<file path="src/rtl/pipeline_sequencer_pkg.sv">
// Opcode encodings, sequencer states and register-usage decode shared by the
// pipeline sequencer and its hazard unit.
package pipeline_sequencer_pkg;

    localparam logic [3:0] OP_LOAD  = 4'b0000;
    localparam logic [3:0] OP_STORE = 4'b0010;
    localparam logic [3:0] OP_ADD   = 4'b0100;
    localparam logic [3:0] OP_SUB   = 4'b0110;
    localparam logic [3:0] OP_NAND  = 4'b1000;
    localparam logic [3:0] OP_BZ    = 4'b0101;
    localparam logic [3:0] OP_BNZ   = 4'b1001;
    localparam logic [3:0] OP_BPZ   = 4'b1101;
    localparam logic [3:0] OP_STOP  = 4'b0001;
    localparam logic [3:0] OP_NOP   = 4'b1010;

    // ORI and SHIFT are identified by their low three opcode bits only.
    localparam logic [2:0] OP_ORI_LO   = 3'b111;
    localparam logic [2:0] OP_SHIFT_LO = 3'b011;

    localparam logic [1:0] REG_R1 = 2'd1;

    typedef enum logic [1:0] {RUN, DRAIN, HALT} seq_state_e;

    typedef struct packed {
        logic       valid;
        logic [1:0] idx;
    } reg_use_t;

    function automatic logic is_ori(input logic [3:0] op);
        return op[2:0] == OP_ORI_LO;
    endfunction

    function automatic logic is_shift(input logic [3:0] op);
        return op[2:0] == OP_SHIFT_LO;
    endfunction

    function automatic reg_use_t writes_reg(input logic [7:0] instr);
        reg_use_t w;
        w.valid = 1'b0;
        w.idx   = instr[7:6];
        if (is_ori(instr[3:0])) begin
            w.valid = 1'b1;
            w.idx   = REG_R1;
        end else if (is_shift(instr[3:0]) ||
                     instr[3:0] inside {OP_LOAD, OP_ADD, OP_SUB, OP_NAND}) begin
            w.valid = 1'b1;
        end
        return w;
    endfunction

    function automatic logic reads_rx(input logic [3:0] op);
        return is_shift(op) || (op inside {OP_STORE, OP_ADD, OP_SUB, OP_NAND});
    endfunction

    function automatic logic reads_ry(input logic [3:0] op);
        return op inside {OP_LOAD, OP_STORE, OP_ADD, OP_SUB, OP_NAND};
    endfunction

endpackage

</file>
<file path="src/rtl/pipeline_sequencer_hazard_unit.sv">
// RAW hazard detect: the instruction in IR2 reads a register that the
// instruction in IR3 or IR4 has yet to write back. No forwarding exists.
module pipeline_sequencer_hazard_unit
    import pipeline_sequencer_pkg::*;
(
    input  logic [7:0] ir2_i,
    input  logic [7:0] ir3_i,
    input  logic [7:0] ir4_i,
    output logic       hazard_o
);

    reg_use_t wr3;
    reg_use_t wr4;
    logic     rd_rx;
    logic     rd_ry;
    logic     rd_r1;

    function automatic logic conflicts(
        input reg_use_t   w,
        input logic       use_rx,
        input logic       use_ry,
        input logic       use_r1,
        input logic [1:0] rx,
        input logic [1:0] ry
    );
        return w.valid && ((use_rx && (w.idx == rx)) ||
                           (use_ry && (w.idx == ry)) ||
                           (use_r1 && (w.idx == REG_R1)));
    endfunction

    always_comb begin
        wr3      = writes_reg(ir3_i);
        wr4      = writes_reg(ir4_i);
        rd_rx    = reads_rx(ir2_i[3:0]);
        rd_ry    = reads_ry(ir2_i[3:0]);
        rd_r1    = is_ori(ir2_i[3:0]);
        hazard_o = conflicts(wr3, rd_rx, rd_ry, rd_r1, ir2_i[7:6], ir2_i[5:4]) ||
                   conflicts(wr4, rd_rx, rd_ry, rd_r1, ir2_i[7:6], ir2_i[5:4]);
    end

endmodule

</file>
<file path="src/rtl/pipeline_sequencer.sv">
// Four-stage pipeline sequencer: RUN/DRAIN/HALT control with RAW stalls,
// taken-branch flushes and saturating stall/flush event counters.
module pipeline_sequencer
    import pipeline_sequencer_pkg::*;
#(
    parameter int CNT_W = 16
) (
    input  logic             clock,
    input  logic             reset,
    input  logic [3:0]       IR1_op,
    input  logic [7:0]       IR2,
    input  logic [7:0]       IR3,
    input  logic [7:0]       IR4,
    input  logic             branch_taken,
    output logic             PCWrite,
    output logic             PCSel,
    output logic             PC1_Load,
    output logic             PC2_Load,
    output logic             PC3_Load,
    output logic             IR_1_Load,
    output logic             IR_2_Load,
    output logic             IR_3_Load,
    output logic             IR_4_Load,
    output logic             IR_1_Nop,
    output logic             IR_2_Nop,
    output logic             IR_3_Nop,
    output logic             CounterOn,
    output logic             halted,
    output logic [CNT_W-1:0] stall_count,
    output logic [CNT_W-1:0] flush_count
);

    seq_state_e       state_q, state_d;
    logic [CNT_W-1:0] stall_cnt_q, stall_cnt_d;
    logic [CNT_W-1:0] flush_cnt_q, flush_cnt_d;
    logic             hazard;
    logic             active;

    pipeline_sequencer_hazard_unit u_hazard_unit (
        .ir2_i    (IR2),
        .ir3_i    (IR3),
        .ir4_i    (IR4),
        .hazard_o (hazard)
    );

    always_ff @(posedge clock) begin
        if (!reset) begin
            state_q     <= RUN;
            stall_cnt_q <= '0;
            flush_cnt_q <= '0;
        end else begin
            state_q     <= state_d;
            stall_cnt_q <= stall_cnt_d;
            flush_cnt_q <= flush_cnt_d;
        end
    end

    always_comb begin
        state_d     = state_q;
        stall_cnt_d = stall_cnt_q;
        flush_cnt_d = flush_cnt_q;
        PCWrite     = 1'b0;
        PCSel       = 1'b0;
        PC1_Load    = 1'b0;
        PC2_Load    = 1'b0;
        PC3_Load    = 1'b0;
        IR_1_Load   = 1'b0;
        IR_2_Load   = 1'b0;
        IR_3_Load   = 1'b0;
        IR_4_Load   = 1'b0;
        IR_1_Nop    = 1'b0;
        IR_2_Nop    = 1'b0;
        IR_3_Nop    = 1'b0;
        CounterOn   = 1'b0;
        active      = reset && (state_q != HALT);

        if (active) begin
            CounterOn = 1'b1;
            if (branch_taken) begin
                // Wrong-path flush wins over any hazard and cancels a pending drain.
                PCWrite   = 1'b1;
                PCSel     = 1'b1;
                PC1_Load  = 1'b1;
                PC2_Load  = 1'b1;
                PC3_Load  = 1'b1;
                IR_1_Load = 1'b1;
                IR_2_Load = 1'b1;
                IR_3_Load = 1'b1;
                IR_4_Load = 1'b1;
                IR_1_Nop  = 1'b1;
                IR_2_Nop  = 1'b1;
                IR_3_Nop  = 1'b1;
                if (~&flush_cnt_q) flush_cnt_d = flush_cnt_q + CNT_W'(1);
                state_d   = RUN;
            end else begin
                if (hazard) begin
                    PC3_Load  = 1'b1;
                    IR_3_Load = 1'b1;
                    IR_3_Nop  = 1'b1;
                    IR_4_Load = 1'b1;
                    if (~&stall_cnt_q) stall_cnt_d = stall_cnt_q + CNT_W'(1);
                end else begin
                    PCWrite   = (state_q == RUN);
                    PC1_Load  = (state_q == RUN);
                    PC2_Load  = 1'b1;
                    PC3_Load  = 1'b1;
                    IR_1_Load = 1'b1;
                    IR_2_Load = 1'b1;
                    IR_3_Load = 1'b1;
                    IR_4_Load = 1'b1;
                    IR_1_Nop  = (state_q == DRAIN);
                end

                case (state_q)
                    RUN:     if (IR1_op == OP_STOP) state_d = DRAIN;
                    DRAIN:   if (IR4[3:0] == OP_STOP) state_d = HALT;
                    default: state_d = state_q;
                endcase
            end
        end
    end

    assign halted      = reset && (state_q == HALT);
    assign stall_count = stall_cnt_q;
    assign flush_count = flush_cnt_q;

endmodule
</file>
<file path="config.mk">
export PLATFORM = asap7
export DESIGN_NAME = pipeline_sequencer
export DESIGN_NICKNAME = d
export VERILOG_FILES = /design/src/rtl/pipeline_sequencer_pkg.sv /design/src/rtl/pipeline_sequencer_hazard_unit.sv /design/src/rtl/pipeline_sequencer.sv
export SDC_FILE = /design/constraint.sdc
export NUM_CORES = 1
export LEC_CHECK = 0
export ABC_AREA = 1
export BUFFER_PORTS_ARGS = -buffer_cell BUFx2_ASAP7_75t_R
export CORE_MARGIN = 2
export CORE_UTILIZATION = 40
export CORNER = BC
export CTS_CLUSTER_SIZE = 28
export DETAILED_ROUTE_END_ITERATION = 8
export PLACE_DENSITY_LB_ADDON = 0.1
export SYNTH_ARGS = -nofsm -noshare
export SYNTH_HDL_FRONTEND = slang
export SYNTH_SLANG_ARGS = --single-unit
</file>
<file path="constraint.sdc">
# times in ps, capacitances in fF
create_clock -name clock -period 660 [get_ports clock]
set_input_delay 33 -clock clock [delete_from_list [all_inputs] [get_ports clock]]
set_output_delay 33 -clock clock [all_outputs]
set_load 0.5 [all_outputs]
</file>
==> out/qor.txt, run 1 <==
Worst Reg-to-Reg Cells - 12
Mean Syn Cell Area - 0.120 um^2
Non-filler cells, final - 494
Distinct cells, synth - 28
GR Util All Layers - 5.17%
TNS Setup - 0 ps
CTS clock-pin slew for the worst setup and hold paths - 24 ps
Share of cells above drive strength 1 - 32.4%
Synthesis-to-layout area growth - 16.1%
Reg2reg setup slack - 374 ps
Critical path class - input port to output port
Reg2Reg Launch Point - stall_count[0]
CP max-delay cell - INVx2
WL/cell - 1.75 um
Diode count - 0
Relative slew slack - 59.5%
DRT Pass-1 Iters - 2
IO buf count - 72
Combinational Power Share - 25.6%
Max Fanout on Critical Path - 23
DPL Wire Length - 709 um
Initial DRC Count - 61
Worst endpoint required time - 627 ps
GP Congestion - 0.528
Cts-stage hold buffer count - 0
H-tree depth - 2
CP dominant cell by count - BUFx2
Via density - 5.99
CP cell instances - BUFx2 > INVx2 > AO21x1 > INVx1 > OAI21x1 > NAND2x1 > BUFx2
Clock Sinks - 34
Die area - 206 um^2
CP endpoint kind - output port
Largest net degree at the start of global routing - 24
Fmax - 3150 MHz
Most common cell after layout, fill and taps aside - BUFx2
CTS tree - built
Post-synthesis sequential area ratio - 23.1%
Worst Tran Pin Value - 130 ps
Drt drc - 0
Pins Over Slew Limit - 0
R2r endpoint - stall_count[8]
Placed Cells incl. Taps - 486
Worst hold path class - input port to register
Leak Pwr - 29.8 nW
Crit path to - IR_3_Nop
Cell internal pwr - 0.123 mW
Sequential share of power - 44.6%
Register area - 9.91 um^2
Vias in the first global route - 2890
Psw - 0.0569 mW
Worst Setup Start Kind - input port
Worst VDD drop - 1.15 mV
Critical path's largest stage delay - 57 ps
Commonest non-fill, non-tap cells in the layout - 78 x BUFx2, 59 x INVx1, 38 x OAI21x1
Clk Latency, worst-skew pair - 39 ps
Final Cycle Share - 48.1%
Root Driver - BUFx2
Post-CTS setup repair buffer count - 0
Pwr/cell area - 3620 nW/um^2
Design area - 49.8 um^2
Pre-CTS setup slack - 330 ps
Starting Density - 41.9%
Worst EP arrival - 285 ps
RSZ-0062 raised after global routing - no
MaxCap Viol Count - 0
Min Tclk post-route - 318 ps
Sw Ratio - 31.6%
Post-DRT Antenna Nets - 0
Area of the multi-input gates - 28.3 um^2
Synthesized flop and latch total - 34
I/O pin cnt - 77
Final hold violation count - 0
Dpl cell area - 49.0 um^2
Die width - 14.4 um
Post-CTS Resized - 0
Num CTS Buffers - 5
Final wirelength - 865 um
Gr ovfl total - 0
Clk_skew - 3.38 ps
Nets - 450
Final WS setup - 342 ps
Clock Tree Buf Depth - 2
CP startpoint - reset
Synth warnings - 1
# fillers - 590
Die height - 14.4 um
Vias - 2958
Synth Cell Area - 42.9 um^2
Syn Inst Count - 357
Outcome - finished, final reports clean
Core Box Area - 102 um^2
Syn Nets - 388
Clock share of power - 29.7%
Setup-failing EPs final - 0
Global-route wire length before repair - 1410 um
Number of core rows - 37
-- cells by family (layout without fill, tap and decap cells) --
group                     count (synthesis)  after routing  share of synthesized area (%)
AOI/OAI and AO/OA                        88             88                           23.3
xor gates and xnor gates                 27             27                           10.1
buffers and inverters                    84            147                           10.9
DFF                                      34             34                           23.1
and+or+nand+nor                         124            124                           32.6
-- stage by stage --
stage | hold slack (ps) | utilization, % | power, mW
final | 23.0 | 48.6 | 0.180
after global routing | 21.3 | 48.6 | 0.187
after CTS | 22.1 | 48.6 | 0.183
after detailed placement | 36.8 | 47.8 | 0.131
after global placement | 36.3 | 47.5 | 0.129
after floorplan | 35.4 | - | 0.120
-- area by class of cell --
cell class | count | share of cell area (%)
inverters | 65 | 6.12
flip-flops and latches | 34 | 19.9
repair buffers | 74 | 11.2
clock buffers | 8 | 1.58
well taps | 74 | 4.33
multi-input cells | 239 | 56.8
-- state kept, by name (all words and copies together), names as in the netlist --
name         count
flush_count     16
state_q          2
stall_count     16
-- routing by layer --
metal	routed length, um	global-route usage [%]
M7	0	0
M6	0	0
M5	26	1.35
M4	90	3.49
M3	382	9.24
M2	365	11.3
-- cell usage after synthesis --
master	count	area (um^2)
INVx4	1	0.0875
OA211x2	1	0.117
NAND3x2	1	0.292
OR4x1	4	0.408
INVx2	3	0.175
OAI22x1	1	0.146
BUFx3	1	0.0875
OA21x2	3	0.306
BUFx12f	1	0.262
NAND3x1	28	4.49
NOR3x1	5	0.802
INVx1	59	2.58
DFFHQNx1	34	9.91
AND3x1	9	0.787
INVx5	2	0.204
BUFx2	16	1.17
XOR2x2	27	4.33
AND2x2	11	0.962
NOR3x2	1	0.292
NAND2x1	29	2.54
AND4x1	1	0.102
NOR2x2	2	0.292
OAI21x1	38	4.43
NOR2x1	31	2.71
BUFx4f	1	0.117
AO21x1	8	0.700
NAND2x2	2	0.292
AOI21x1	37	4.32
-- critical path, delay by kind of cell --
family / cells / cell delay [ps]
simple gates: 1 / 20
compound gates: 2 / 91
buf+inv: 4 / 131
-- how the worst min path moves through the flow --
stage / from / endpoint / slack [ps] / cells after the start
after CTS: reset / flush_count[1] / 22 / 3
final: reset / flush_count[1] / 23 / 3
after detailed placement: stall_count[15] / stall_count[15] / 37 / 1
after global placement: stall_count[15] / stall_count[15] / 36 / 1
after global routing: reset / flush_count[1] / 21 / 3
after floorplan: stall_count[15] / stall_count[15] / 35 / 1
-- power by group through the flow --
stage          registers (mW)  clock network [mW]  logic [mW]
2_1_floorplan          0.0832                   0      0.0369
3_3_place_gp           0.0837                   0      0.0458
3_5_place_dp           0.0836                   0      0.0469
4_1_cts                0.0805              0.0550      0.0470
5_1_grt                0.0806              0.0571      0.0490
6_report               0.0804              0.0536      0.0462
(Power assumes the default switching activity.)
==> run 2, diff against run 1 <==
==> constraint.sdc (replaced) <==
# times in ps, capacitances in fF
create_clock -name clock -period 305 [get_ports clock]
set_input_delay 15.25 -clock clock [delete_from_list [all_inputs] [get_ports clock]]
set_output_delay 15.25 -clock clock [all_outputs]
set_load 0.5 [all_outputs]
==> out/qor.txt, run 2 (synthesis results as in run 1) <==
Final wirelength - 862 um
CP endpoint kind - output port
Diode count - 0
Die area - 206 um^2
Number of core rows - 37
Synthesis-to-layout area growth - 15.9%
Pre-CTS setup slack - 47.0 ps
Clk Latency, worst-skew pair - 39 ps
Combinational Power Share - 25.4%
DRT Pass-1 Iters - 3
Largest net degree at the start of global routing - 23
Pwr/cell area - 7850 nW/um^2
CTS tree - built
Num CTS Buffers - 5
Final hold violation count - 0
Die width - 14.4 um
Dpl cell area - 48.9 um^2
Psw - 0.124 mW
RSZ-0062 raised after global routing - no
Reg2Reg Launch Point - flush_count[0]
WL/cell - 1.74 um
Worst VDD drop - 2.77 mV
R2r endpoint - flush_count[10]
Cell internal pwr - 0.266 mW
I/O pin cnt - 77
Vias in the first global route - 2898
IO buf count - 72
# fillers - 597
Clock Sinks - 34
Outcome - finished, final reports clean
Die height - 14.4 um
CTS clock-pin slew for the worst setup and hold paths - 25 ps
Setup-failing EPs final - 0
Max Fanout on Critical Path - 16
Sw Ratio - 31.8%
Fmax - 3750 MHz
Min Tclk post-route - 266 ps
Non-filler cells, final - 495
Root Driver - BUFx2
TNS Setup - 0 ps
Leak Pwr - 29.6 nW
Post-DRT Antenna Nets - 0
Layout Utilization - 48.5%
Routed length on M4 - 92 um
Vias - 2949
Post-CTS Resized - 0
Share of cells above drive strength 1 - 32.5%
DPL Wire Length - 691 um
M2 WL - 369 um
Most common cell after layout, fill and taps aside - BUFx2
GP Congestion - 0.520
Pins Over Slew Limit - 0
Worst Setup Start Kind - register
Worst endpoint required time - 290 ps
Relative slew slack - 60.0%
DR top layer - M5
Drt drc - 0
Clock share of power - 30.0%
Final Cycle Share - 87.4%
Worst EP arrival - 251 ps
Reg2reg setup slack - 49 ps
Via density - 5.96
Design area - 49.7 um^2
Cts-stage hold buffer count - 0
Post-CTS setup repair buffer count - 0
Sequential share of power - 44.6%
Critical path class - register to output port
Initial DRC Count - 50
Nets - 451
WHS Endpoint - flush_count[1]
Worst Tran Pin Value - 128 ps
DR WL M3 - 370 um
Hold path start - reset
Gr ovfl total - 0
MaxCap Viol Count - 0
Final WS setup - 38.5 ps
Commonest non-fill, non-tap cells in the layout - 78 x BUFx2, 59 x INVx1, 38 x OAI21x1
Worst Reg-to-Reg Cells - 8
Clk_skew - 4.28 ps
Starting Density - 41.9%
Global-route wire length before repair - 1400 um
GR Util All Layers - 5.12%
Clock Tree Buf Depth - 2
Worst hold path class - input port to register
Placed Cells incl. Taps - 487
Core Box Area - 102 um^2
H-tree depth - 2
WHS Path Cells - 3
-- run 2: cell count changes in the layout (fill, tap and decap cells not counted) --
cell | previous run | this run
BUFx6f | 1 | 0
BUFx10 | 1 | 0
BUFx3 | 0 | 3
-- run 2: layer usage --
metal	vias to the layer above	global-route usage, %
M5	0	1.37
M1	1255	-
M6	0	0
M4	37	3.30
M2	1548	11.2
M7	-	0
M3	109	9.27
-- run 2: area by class of cell --
cell class / instances / area [um^2] / area share, %
Clock buffer: 8 / 0.787 / 1.58
Sequential cell: 34 / 9.91 / 19.9
Timing Repair Buffer: 75 / 5.51 / 11.1
Tap cell: 74 / 2.16 / 4.34
Inverter: 65 / 3.05 / 6.13
Multi-Input combinational cell: 239 / 28.3 / 56.9
-- run 2: stage by stage --
step / hold WS [ps] / total power [mW]
floorplan: 32.5 / 0.260
global placement: 36.5 / 0.281
detailed placement: 36.5 / 0.282
CTS: 4.69 / 0.394
global route: 3.49 / 0.404
finish: 4.91 / 0.391
-- run 2: power by group through the flow --
| stage | Combinational, mW | Sequential (mW) | Clock [mW] |
|---|---|---|---|
| 2_1_floorplan | 0.0798 | 0.180 | 0 |
| 5_1_grt | 0.105 | 0.174 | 0.124 |
| 3_5_place_dp | 0.101 | 0.181 | 0 |
| 4_1_cts | 0.101 | 0.174 | 0.119 |
| 3_3_place_gp | 0.100 | 0.181 | 0 |
| 6_report | 0.0993 | 0.174 | 0.117 |
-- run 2: worst max path at each step --
stage,start,slack [ps],endpoint,cells after the start
6_report,state_q[1],39,IR_3_Nop,6
3_5_place_dp,flush_count[0],47,flush_count[0],8
5_1_grt,state_q[1],18,IR_3_Nop,6
4_1_cts,state_q[1],32,IR_3_Nop,6
2_1_floorplan,stall_count[0],52,stall_count[4],12
3_3_place_gp,flush_count[0],47,flush_count[1],8
-- run 2: critical path, stage by stage (launching register included) --
cell      delay [ps]
DFFHQNx1          51
INVx1             17
AO21x1            26
INVx1             25
OAI21x1           54
NAND2x1           20
BUFx2             17
